### src/rtl/id_ex_reg.sv
// ID/EX pipeline register with stall, flush-to-bubble and a two-state valid tracker.
// Optional bubble counter output is enabled by defining IDEX_BUBBLE_CNT_EN.
module id_ex_reg #(
    parameter int XLEN = 32
) (
    input  logic            clk,
    input  logic            rst_n,
    input  logic            StallE,
    input  logic            FlushE,
    input  logic            ValidD,
    output logic            ValidE,
    input  logic [1:0]      ResultSrcD,
    input  logic            MemWriteD,
    input  logic            JumpD,
    input  logic            BranchD,
    input  logic [1:0]      BranchTypeD,
    input  logic            JalrD,
    input  logic            LuiD,
    input  logic            ALUSrcD,
    input  logic            RegWriteD,
    input  logic [2:0]      ALUControlD,
    input  logic [XLEN-1:0] RD1D,
    input  logic [XLEN-1:0] RD2D,
    input  logic [XLEN-1:0] PCD,
    input  logic [XLEN-1:0] ImmExtD,
    input  logic [XLEN-1:0] PCPlus4D,
    input  logic [4:0]      Rs1D,
    input  logic [4:0]      Rs2D,
    input  logic [4:0]      RdD,
    output logic [1:0]      ResultSrcE,
    output logic            MemWriteE,
    output logic            JumpE,
    output logic            BranchE,
    output logic [1:0]      BranchTypeE,
    output logic            JalrE,
    output logic            LuiE,
    output logic            ALUSrcE,
    output logic            RegWriteE,
    output logic [2:0]      ALUControlE,
    output logic [XLEN-1:0] RD1E,
    output logic [XLEN-1:0] RD2E,
    output logic [XLEN-1:0] PCE,
    output logic [XLEN-1:0] ImmExtE,
    output logic [XLEN-1:0] PCPlus4E,
    output logic [4:0]      Rs1E,
    output logic [4:0]      Rs2E,
    output logic [4:0]      RdE
`ifdef IDEX_BUBBLE_CNT_EN
    ,
    output logic [15:0]     BubbleCnt
`endif
);

    typedef enum logic {EMPTY, FULL} state_t;

    typedef struct packed {
        logic [1:0]      ResultSrc;
        logic            MemWrite;
        logic            Jump;
        logic            Branch;
        logic [1:0]      BranchType;
        logic            Jalr;
        logic            Lui;
        logic            ALUSrc;
        logic            RegWrite;
        logic [2:0]      ALUControl;
        logic [XLEN-1:0] RD1;
        logic [XLEN-1:0] RD2;
        logic [XLEN-1:0] PC;
        logic [XLEN-1:0] ImmExt;
        logic [XLEN-1:0] PCPlus4;
        logic [4:0]      Rs1;
        logic [4:0]      Rs2;
        logic [4:0]      Rd;
    } payload_t;

    state_t   state_q, state_d;
    payload_t pay_q, pay_d, pay_in;

    assign pay_in = '{ResultSrc: ResultSrcD, MemWrite: MemWriteD, Jump: JumpD,
                      Branch: BranchD, BranchType: BranchTypeD, Jalr: JalrD,
                      Lui: LuiD, ALUSrc: ALUSrcD, RegWrite: RegWriteD,
                      ALUControl: ALUControlD, RD1: RD1D, RD2: RD2D, PC: PCD,
                      ImmExt: ImmExtD, PCPlus4: PCPlus4D, Rs1: Rs1D, Rs2: Rs2D,
                      Rd: RdD};

    // A bubble is an all-zero payload, so EMPTY can never carry a write enable.
    always_comb begin
        state_d = state_q;
        pay_d   = pay_q;
        if (FlushE) begin
            state_d = EMPTY;
            pay_d   = '0;
        end else if (!StallE) begin
            if (ValidD) begin
                state_d = FULL;
                pay_d   = pay_in;
            end else begin
                state_d = EMPTY;
                pay_d   = '0;
            end
        end
    end

    always_ff @(posedge clk) begin
        if (!rst_n) begin
            state_q <= EMPTY;
            pay_q   <= '0;
        end else begin
            state_q <= state_d;
            pay_q   <= pay_d;
        end
    end

    assign ValidE      = (state_q == FULL);
    assign ResultSrcE  = pay_q.ResultSrc;
    assign MemWriteE   = pay_q.MemWrite;
    assign JumpE       = pay_q.Jump;
    assign BranchE     = pay_q.Branch;
    assign BranchTypeE = pay_q.BranchType;
    assign JalrE       = pay_q.Jalr;
    assign LuiE        = pay_q.Lui;
    assign ALUSrcE     = pay_q.ALUSrc;
    assign RegWriteE   = pay_q.RegWrite;
    assign ALUControlE = pay_q.ALUControl;
    assign RD1E        = pay_q.RD1;
    assign RD2E        = pay_q.RD2;
    assign PCE         = pay_q.PC;
    assign ImmExtE     = pay_q.ImmExt;
    assign PCPlus4E    = pay_q.PCPlus4;
    assign Rs1E        = pay_q.Rs1;
    assign Rs2E        = pay_q.Rs2;
    assign RdE         = pay_q.Rd;

`ifdef IDEX_BUBBLE_CNT_EN
    logic        bubble_load;
    logic [15:0] cnt_q, cnt_d;

    // Counts flushes and invalid loads; saturates rather than wrapping.
    assign bubble_load = FlushE || (!StallE && !ValidD);

    always_comb begin
        cnt_d = cnt_q;
        if (bubble_load && (cnt_q != 16'hFFFF)) begin
            cnt_d = cnt_q + 16'd1;
        end
    end

    always_ff @(posedge clk) begin
        if (!rst_n) begin
            cnt_q <= '0;
        end else begin
            cnt_q <= cnt_d;
        end
    end

    assign BubbleCnt = cnt_q;
`endif

endmodule

### config.mk
export PLATFORM = ihp-sg13g2
export DESIGN_NAME = id_ex_reg
export DESIGN_NICKNAME = d
export VERILOG_FILES = /design/src/rtl/id_ex_reg.sv
export SDC_FILE = /design/constraint.sdc
export NUM_CORES = 1
export LEC_CHECK = 0
export ABC_CLOCK_PERIOD_IN_PS = 1700
export BUFFER_PORTS_ARGS = -buffer_cell sg13g2_buf_4
export CORE_ASPECT_RATIO = 0.7
export CORE_MARGIN = 17
export CORE_UTILIZATION = 30
export CTS_CLUSTER_SIZE = 7
export DETAILED_ROUTE_END_ITERATION = 10
export HOLD_SLACK_MARGIN = 0.03
export PLACE_DENSITY = 0.51
export SLEW_MARGIN = 10
export SYNTH_ARGS = -nofsm -noshare
export SYNTH_HDL_FRONTEND = slang
export SYNTH_SLANG_ARGS = --single-unit
### constraint.sdc
create_clock -name clk -period 1.7 [get_ports clk]
set_clock_uncertainty 0.05 [all_clocks]
set_input_delay 0.34 -clock clk [delete_from_list [all_inputs] [get_ports clk]]
set_output_delay 0.34 -clock clk [all_outputs]
set_load 0.01 [all_outputs]
* Word-level counts from Yosys, hierarchy flattened
Index checks and enable logic that the tools add are counted.
Storage, ports and cells: input bits 194, word-level logic and storage cells 23, output and inout port bits 190, bits in registers 190
Cells by class: multiplexer cells 2, reductions and logical operators 1, bitwise logic cells 1
Operators by type and width (count):
- $mux 189 | 1
- $reduce_or 2->1 | 1
- $mux 1 | 1
- $not 1->1 | 1

* Logic depth before layout (Yosys ltp)
Gate-level depths: netlist (run 1).
depth after elaboration 2, mapped depth 6, mapped depth without buffers 2

* Worst setup path before layout (run 1)
Ideal clock, no wire load.
path kind input -> register, start point in StallE, end point reg pay_q, in the netlist RD1E[13], setup slack 0.737 ns, setup time 0.124 ns, path buffers 4, data required time 1.526 ns, data arrival time 0.789 ns, stages 6, cell sequence buf_8 > buf_16 > buf_8 > buf_8 > nand3b_1 > a21oi_1
RTL lines:
- start, declared | RTL line 8 | input logic StallE,
- end signal, assigned | RTL line 111 | pay_q <= pay_d;
- end, declared | RTL line 78 | payload_t pay_q, pay_d, pay_in;

* Worst setup path after layout (run 1)
start point reg pay_q, in the netlist ImmExtE[10], end point out ImmExtE[10]
RTL lines:
- end, declared | RTL line 43 | output logic [XLEN-1:0] ImmExtE,
No word-level cell between the ends.

==> flow_metrics.tcl, run 1 <==
set metrics [dict create \
    grt_pass1_vias 8631 \
    arrival_ns 0.70 \
    antenna_found_initial 0 \
    finalMaxSlewViolations 0 \
    vias 7956 \
    setup_slack_ns 0.608 \
    ctsResizeCount 0 \
    min_period_ns 1.09 \
    die_h_um 227 \
    vdd_drop_max_mv 21.4 \
    via_per_inst 5.20 \
    synthCells 847 \
    stdcell_area_um2 24500 \
    clock_sinks 190 \
    route.antenna.remaining_nets 0 \
    synth_comb_area_leader "simple AND/OR/NAND/NOR gates" \
    drc 0 \
    synth_compound_area_frac 0.108 \
    synthDistinctLibCells 11 \
    internal_power_mw 9.41 \
    core_area_um2 52000 \
    status "complete, but fails checks" \
    synth_top_area_cell "dfrbpq_1" \
    synth.avg_cell_area_um2 18.8 \
    rsz0062_at_grt "no" \
    path_cells "buf_4" \
    synth_area_leaders "dfrbpq_1, nand3b_1, a21oi_1, nand2_1, buf_4" \
    synth_top_area_frac 0.584 \
    fanout_violations 1 \
    synth_seq_cells 190 \
    comb_power_share 0.073 \
    yosysWarnings 1 \
    fmax_mhz 916 \
    num_rows 50 \
    dpl_cell_area_um2 23000 \
    grt_max_degree 17 \
    path_delay_family "flip-flops" \
    power_frac_clock 0.375 \
    synth-xor-area-share 0 \
    syn2layout_area_growth_pct 53.5 \
    die_area_um2 70200 \
    pwr_density_cell_nw_per_um2 459 \
    violations "max-fanout violations" \
    cp_slowest_cell "dfrbpq_1" \
    clk_pin_slew_ns 0.03 \
    ios 384 \
    gp_congestion 0.567 \
    synth_ff_type "dfrbpq_1" \
    fin_nets 1725 \
    seqPwrFrac 0.552 \
    overflow 0 \
    crit_required_ns 1.31 \
    slew_headroom 0.881 \
    syn_area_um2 15900 \
    cts_hold_buffers 0 \
    cts_setup_buffers 0 \
    netlist_top_cells_count "a21oi_1, dfrbpq_1, nand2_1" \
    drt-initial-drc-count 282 \
    port_buffers 383 \
    cap_violations 0 \
    die_width_um 310 \
    crit_type "flip-flop to output pin" \
    cts_tree "built" \
    grt_pass1_wl_mm 65.8 \
    gr-usage-all-layers 0.0829 \
    setup_tns_ns 0 \
    fin_total_pwr_mw 11.2 \
    root_buffer "buf_8" \
    ys_seq_area_frac 0.584 \
    synth_simple_gate_area_frac 0.238 \
    cellLeakagePower_nw 1900 \
    wirelength_mm 44.8 \
    cp.buffers_inverters 1 \
    period_share 0.642 \
    antenna_cells 0 \
    synth_mux_area_frac 0 \
    drive_gt1_frac 0.296 \
    cts-buffers-inserted 49 \
    hold_viol 0 \
    wl_metal2_mm 24.7 \
    netSwitchingPower_mw 1.81 \
    cts_max_level 5 \
    dp_hpwl_mm 37.5 \
    switching_share 0.161 \
    n_tap_cell 0 \
    final_cells 1531 \
    drt_pass1_iterations 4 \
    floorplan.initialDensity 0.307 \
    insertion_delay_ns 0.37 \
    finalSetupViolations 0 \
    clockBufferDepth 3 \
    tightestPinTransition_ns 0.297 \
    crit_path_max_incr_delay_ns 0.21 \
    dpl.cell_count 1480 \
    num-fill-cells 3062 \
    hp-class "input pin to flip-flop" \
    cp-end-kind "output pin" \
    wl_metal3_mm 19.7 \
    cp-start-kind "flip-flop" \
    wl_per_cell_um 29.3 \
    pre_cts_slack_ns 0.219 \
    critPathMaxFanout 2 \
    wl_metal4_um 423 \
]
## area by class of cell
cell class                 instances  area [um^2]  share of cell area
timing repair buffer             529         6750               0.276
multi-input combinational        571         5520               0.226
clock inverter                     2         10.9            0.000445
clock buffer                      49         1500              0.0615
sequential                       190         9310               0.380
tie                              190         1380              0.0564
## power groups by stage
stage / Clock (mW) / Combinational [mW] / Sequential (mW)
CTS: 4.30 / 0.827 / 6.19
detailed placement: 0 / 0.824 / 6.25
global placement: 0 / 0.824 / 6.25
floorplan: 0 / 0.369 / 6.25
finish: 4.21 / 0.820 / 6.19
global route: 4.49 / 0.900 / 6.19
## cells in the final DEF (no fill, tap or decap), drive strengths merged
master	count
dfrbpq	190
nand3b	189
buf	578
a21oi	190
inv	2
nand2	190
tiehi	190
nand2b	2
## routing by layer
metal   vias up  part of all wire  global-route usage
Metal5        -                 0                   0
Metal2     3660              0.55               0.204
Metal1     4237                 -                   -
Metal4        0            0.0094                   0
Metal3       59              0.44               0.134
## kinds of logic after synthesis
| logic type | count (synthesis) |
|---|---|
| buffers and inverters | 85 |
| and+or+nand+nor | 381 |
| AOI/OAI and AO/OA | 190 |
| other | 1 |
| DFF | 190 |
## state kept, by name, summed over array words and instances, names as in the netlist, 2 cells and up
signal,flops
PCPlus4E,32
ALUControlE,3
Rs2E,5
PCE,32
RD1E,32
ResultSrcE,2
ImmExtE,32
RD2E,32
BranchTypeE,2
Rs1E,5
RdE,5
## per-stage QoR
| stage | util | hold slack (ns) |
|---|---|---|
| finish | 0.471 | 0.0923 |
| global placement | 0.441 | 0.241 |
| CTS | 0.471 | 0.0539 |
| floorplan | - | 0.250 |
| detailed placement | 0.442 | 0.244 |
| global route | 0.471 | 0.0495 |
## worst paths after layout
check	cells past startpoint	slack, ns	start	endpoint
max	1	0.61	ImmExtE[10]	ImmExtE[10]
min	3	0.09	RD1D[6]	RD1E[6]
max reg2reg	2	1.16	RD1E[30]	RD1E[30]
min reg2reg	2	0.25	RD2E[31]	RD2E[31]
No activity file was read; power rests on OpenSTA's default activity.
==> run 2, diff against run 1 <==
--- a/config.mk
+++ b/config.mk
@@ -5,7 +5,8 @@
 export SDC_FILE = /design/constraint.sdc
 export NUM_CORES = 1
 export LEC_CHECK = 0
-export ABC_CLOCK_PERIOD_IN_PS = 1700
+export ABC_AREA = 1
+export ABC_CLOCK_PERIOD_IN_PS = 1000
 export BUFFER_PORTS_ARGS = -buffer_cell sg13g2_buf_4
 export CORE_ASPECT_RATIO = 0.7
 export CORE_MARGIN = 17
@@ -13,7 +14,7 @@
 export CTS_CLUSTER_SIZE = 7
 export DETAILED_ROUTE_END_ITERATION = 10
 export HOLD_SLACK_MARGIN = 0.03
-export PLACE_DENSITY = 0.51
+export PLACE_DENSITY = 0.53
 export SLEW_MARGIN = 10
 export SYNTH_ARGS = -nofsm -noshare
 export SYNTH_HDL_FRONTEND = slang
==> constraint.sdc (replaced) <==
create_clock -name clk -period 1 [get_ports clk]
set_clock_uncertainty 0.05 [all_clocks]
set_input_delay 0.2 -clock clk [delete_from_list [all_inputs] [get_ports clk]]
set_output_delay 0.2 -clock clk [all_outputs]
set_load 0.01 [all_outputs]
==> flow_metrics.tcl, run 2 <==
set metrics [dict create \
    synth_top_area_cell "dfrbpq_1" \
    hold-path-cell-count 4 \
    via_per_inst 5.06 \
    grt_pass1_wl_mm 70.5 \
    path_cells "dlygate4sd3_1 > buf_4 > nand3_1 > a21oi_1 > dlygate4sd3_1" \
    tightestPinTransition_ns 0.178 \
    hold_end "PCPlus4E[15]" \
    hold_viol 0 \
    arrival_ns 1.18 \
    overflow 0 \
    pre_cts_slack_ns -0.0805 \
    route.antenna.remaining_nets 0 \
    gp_congestion 0.543 \
    cellLeakagePower_nw 1780 \
    vias 8729 \
    antenna_found_initial 0 \
    final-seq-area_um2 9320 \
    finalSetupViolations 0 \
    gr-usage-all-layers 0.0873 \
    core_area_um2 51900 \
    antenna_cells 0 \
    slew_headroom 0.929 \
    fanout_violations 1 \
    layout_common_cells "buf_4, nand2_1, tiehi, a21oi_1, dlygate4sd3_1" \
    grt_pass1_vias 9474 \
    crit_type "input pin to flip-flop" \
    power_frac_clock 0.364 \
    cp.buffers_inverters 3 \
    path_delay_family "buffers and inverters" \
    critPathMaxFanout 1 \
    cp.depth 5 \
    cp-end-kind "flip-flop" \
    synth_seq_cells 190 \
    multiInputGateArea_um2 4830 \
    cts_max_level 5 \
    drive_gt1_frac 0.303 \
    yosysWarnings 1 \
    vdd_drop_max_mv 14.6 \
    ys_seq_area_frac 0.586 \
    synth_area_leaders "dfrbpq_1, a21oi_1, nand3_1, nand2_1, buf_8" \
    whs_ns 0.117 \
    final_util 0.533 \
    netlist_top_cells_count "nand2_1, a21oi_1, dfrbpq_1" \
    drt_pass1_iterations 4 \
    dpl_cell_area_um2 23000 \
    period_share 0.968 \
    dp_hpwl_mm 37.2 \
    internal_power_mw 16.4 \
    grt_max_degree 17 \
    cts-buffers-inserted 49 \
    rsz0062_at_grt "no" \
    synth_most_common_cell "nand2_1" \
    synth.avg_cell_area_um2 18.7 \
    seqPwrFrac 0.536 \
    min_period_ns 0.968 \
    floorplan.initialDensity 0.306 \
    mostFrequentLayoutCell "buf_4" \
    cts_tree "built" \
    rrSetupSlack_ns 0.15 \
    timing.rr.start "RdE[1]" \
    syn2layout_area_growth_pct 74.3 \
    drc 0 \
    ios 384 \
    switching_share 0.163 \
    clockBufferDepth 3 \
    cp-start-kind "input pin" \
    ff2ff_path_depth 3 \
    synthDistinctLibCells 11 \
    fmax_mhz 1030 \
    synth_ff_type "dfrbpq_1" \
    wl_per_cell_um 27.2 \
    cp_slowest_cell "dlygate4sd3_1" \
    setup_slack_ns 0.0321 \
    clock_sinks 190 \
    n_tap_cell 0 \
    crit_required_ns 1.21 \
    cp_common_cell "dlygate4sd3_1" \
    clk_pin_slew_ns 0.03 \
    insertion_delay_ns 0.37 \
    die_width_um 309 \
    finalMaxSlewViolations 0 \
    pwr_density_cell_nw_per_um2 710 \
    status "complete, but fails checks" \
    root_buffer "buf_8" \
    syn_area_um2 15900 \
    violations "max-fanout violations" \
    port_buffers 383 \
    wirelength_mm 46.9 \
    num_rows 50 \
    hp-class "input pin to flip-flop" \
    netSwitchingPower_mw 3.20 \
    hold_start "ValidD" \
    synth_top_area_frac 0.586 \
    comb_power_share 0.100 \
    die_h_um 226 \
    drt-initial-drc-count 403 \
    cap_violations 0 \
    crit_path_max_incr_delay_ns 0.37 \
    synthCells 847 \
    die_area_um2 69900 \
    stdcell_area_um2 27700 \
    fin_nets 1919 \
    num-fill-cells 2825 \
    rr_endpoint "RdE[1]" \
]
[run 2: cell types whose count changed in the layout (fill, tap and decap cells not counted), moves of 2 or more]
| cell | before | now |
|---|---|---|
| buf_16 | 16 | 18 |
| dfrbpq_1 | 190 | 185 |
| dfrbpq_2 | 0 | 5 |
| buf_1 | 125 | 65 |
| dlygate4sd3_1 | 0 | 190 |
| buf_4 | 386 | 403 |
| nand3_1 | 0 | 189 |
| buf_8 | 38 | 69 |
| buf_2 | 13 | 26 |
| nand3b_1 | 189 | 0 |
[run 2: layer usage]
layer   wire length, um  GRT usage  vias to the layer above
Metal5                0          0                        -
Metal4              554   0.000969                        0
Metal3            19000      0.129                       78
Metal2            27400      0.229                     4024
Metal1                -          -                     4627
[run 2: logic make-up (layout without fill, tap and decap cells)]
kind of cell	after synthesis	count (layout)	synth area share
and+or+nand+nor	381	381	0.196
AOI/OAI and AO/OA	190	190	0.109
DFF	190	190	0.586
buffers and inverters	85	774	0.108
other	1	190	0.000457
[run 2: area by class of cell]
type,instances,area share
multi-input combinational,571,0.175
clock buffer,49,0.0544
tie,190,0.0499
inverter,1,0.000394
timing repair buffer,722,0.383
sequential,190,0.337
clock inverter,2,0.000394
[run 2: worst max path at each step]
stage	start	endpoint	slack [ns]
global route	PCE[6]	PCE[6]	0.0009
floorplan	StallE	ImmExtE[16]	0.24
finish	RdD[1]	RdE[1]	0.03
detailed placement	StallE	PCE[10]	-0.08
CTS	RD2E[28]	RD2E[28]	0.01
global placement	StallE	PCE[23]	-0.06
[run 2: per-stage QoR]
stage	setup TNS (ns)	instances	total power, mW
3_3_place_gp	-2.56	1484	12.1
2_1_floorplan	0	1036	11.3
4_1_cts	0	1725	19.8
3_5_place_dp	-2.18	1484	12.1
5_1_grt	0	1725	20.2
6_report	0	1725	19.6
[run 2: power by group through the flow]
stage / Combinational [mW] / Clock [mW] / Sequential, mW
4_1_cts: 1.96 / 7.30 / 10.5
5_1_grt: 2.11 / 7.61 / 10.5
3_5_place_dp: 1.47 / 0 / 10.6
2_1_floorplan: 0.662 / 0 / 10.6
3_3_place_gp: 1.47 / 0 / 10.6
6_report: 1.96 / 7.15 / 10.5
[run 2: what timing repair did]
action	4_1_cts	5_1_grt
endpoints found under the hold margin	189	0
setup buffers	0	0
endpoints found under the setup margin	0	7
hold buffers	190	0
gates resized for setup	0	7
[run 2: worst register-to-register path, stage by stage, from the launching register on]
cell,delay [ns]
dfrbpq_1,0.19
nand2_1,0.06
a21oi_1,0.07
dlygate4sd3_1,0.37
==> run 3, diff against run 2 <==
--- a/config.mk
+++ b/config.mk
@@ -6,15 +6,16 @@
 export NUM_CORES = 1
 export LEC_CHECK = 0
 export ABC_AREA = 1
-export ABC_CLOCK_PERIOD_IN_PS = 1000
+export ABC_CLOCK_PERIOD_IN_PS = 1010
 export BUFFER_PORTS_ARGS = -buffer_cell sg13g2_buf_4
 export CORE_ASPECT_RATIO = 0.7
 export CORE_MARGIN = 17
 export CORE_UTILIZATION = 30
+export CTS_BUF_LIST = sg13g2_buf_8
 export CTS_CLUSTER_SIZE = 7
 export DETAILED_ROUTE_END_ITERATION = 10
 export HOLD_SLACK_MARGIN = 0.03
-export PLACE_DENSITY = 0.53
+export PLACE_DENSITY = 0.51
 export SLEW_MARGIN = 10
 export SYNTH_ARGS = -nofsm -noshare
 export SYNTH_HDL_FRONTEND = slang
==> constraint.sdc (replaced) <==
create_clock -name clk -period 1.01 [get_ports clk]
set_clock_uncertainty 0.05 [all_clocks]
set_input_delay 0.202 -clock clk [delete_from_list [all_inputs] [get_ports clk]]
set_output_delay 0.202 -clock clk [all_outputs]
set_load 0.01 [all_outputs]
==> flow_metrics.tcl, run 3 (synthesis gave the netlist of run 2 again) <==
set metrics [dict create \
    final_cells 1732 \
    ff2ff_path_depth 2 \
    cts_setup_buffers 0 \
    hold_start "Rs1D[3]" \
    hold_end "Rs1E[3]" \
    cellLeakagePower_nw 1780 \
    fanout_violations 1 \
    die_area_um2 69900 \
    gr-usage-all-layers 0.0898 \
    period_share 0.947 \
    cp-end-kind "flip-flop" \
    cts-buffers-inserted 49 \
    root_buffer "buf_8" \
    num_rows 50 \
    drive_gt1_frac 0.300 \
    final_util 0.524 \
    via_per_inst 5.10 \
    wl_per_cell_um 28.0 \
    arrival_ns 1.08 \
    vdd_drop_max_mv 14.7 \
    fin_nets 1926 \
    hp-class "input pin to flip-flop" \
    rsz0062_at_grt "no" \
    pre_cts_slack_ns -0.275 \
    die_h_um 226 \
    drt-initial-drc-count 385 \
    drc 0 \
    grt_pass1_wl_mm 72.2 \
    rr_endpoint "Rs1E[1]" \
    ios 384 \
    syn2layout_area_growth_pct 71.5 \
    ctsResizeCount 0 \
    grt_max_degree 17 \
    crit_required_ns 1.13 \
    rrSetupSlack_ns 0.47 \
    antenna_found_initial 0 \
    dp_hpwl_mm 38.3 \
    cts_tree "built" \
    cts_max_level 5 \
    vias 8832 \
    die_width_um 309 \
    hold_viol 0 \
    floorplan.initialDensity 0.306 \
    gp_congestion 0.557 \
    clk_pin_slew_ns 0.03 \
    crit_type "input pin to flip-flop" \
    finalSetupViolations 0 \
    overflow 0 \
    min_period_ns 0.956 \
    hold-path-cell-count 3 \
    cap_violations 0 \
    pwr_density_cell_nw_per_um2 665 \
    mostFrequentLayoutCell "buf_4" \
    layout_common_cells "buf_4, nand2_1, dfrbpq_1, tiehi, a21oi_1" \
    core_area_um2 51900 \
    port_buffers 383 \
    cts_hold_buffers 186 \
    critPathMaxFanout 8 \
    setup_tns_ns 0 \
    grt_pass1_vias 9638 \
    antenna_cells 0 \
    route.antenna.remaining_nets 0 \
    whs_ns 0.0567 \
    drt_pass1_iterations 4 \
    cp-start-kind "input pin" \
    tightestPinTransition_ns 0.268 \
    setup_slack_ns 0.0537 \
    status "complete, but fails checks" \
    violations "max-fanout violations" \
    timing.rr.start "Rs1E[1]" \
    insertion_delay_ns 0.30 \
    finalMaxSlewViolations 0 \
    clockBufferDepth 3 \
    dpl.cell_count 1495 \
    wirelength_mm 48.6 \
    slew_headroom 0.893 \
    n_tap_cell 0 \
    fmax_mhz 1050 \
    clock_sinks 190 \
]
## run 3: worst max-delay path, cell delays in order
cell and delay [ns]:
buf_4 0.08, buf_8 0.08, buf_1 0.24, buf_1 0.19, buf_1 0.12, nand2_1 0.07
a21oi_1 0.10
## run 3: metrics by stage
| step | cell area [um^2] | total power [mW] |
|---|---|---|
| floorplan | 17200 | 11.2 |
| global placement | 23000 | 12.0 |
| detailed placement | 23000 | 12.0 |
| CTS | 27200 | 18.2 |
| global route | 27200 | 18.7 |
| finish | 27200 | 18.1 |
## run 3: how the worst max path moves through the flow
stage / from / end / slack (ns) / cells after the start
finish: StallE / Rs1E[1] / 0.05 / 7
floorplan: StallE / ImmExtE[16] / 0.25 / 6
global placement: FlushE / PCE[25] / -0.05 / 6
global route: StallE / ALUControlE[2] / 0.02 / 7
CTS: StallE / ResultSrcE[1] / 0.07 / 7
detailed placement: StallE / ResultSrcE[1] / -0.28 / 7
## run 3: report_power, final
part	total (mW)	switching [mW]	internal, mW
clock network	5.76	2.20	3.56
registers	10.4	0.0526	10.4
logic	1.93	0.753	1.18
total	18.1	3.00	15.1
## run 3: cell type report
type	count	area, um^2
flip-flops and latches	190	9310
clock buffers	49	1160
clock inverters	2	10.9
tie cells	190	1380
inverters	1	10.9
multi-input cells	571	4830
repair buffers	729	10500
fillers	2907	24700
## run 3: layer usage
layer   wire length [um]  GRT usage  up-vias
Metal1                 -          -     4644
Metal2             27600      0.232     4079
Metal3             19900      0.136      109
Metal4              1080   0.000969        0
Metal5                 0          0        -
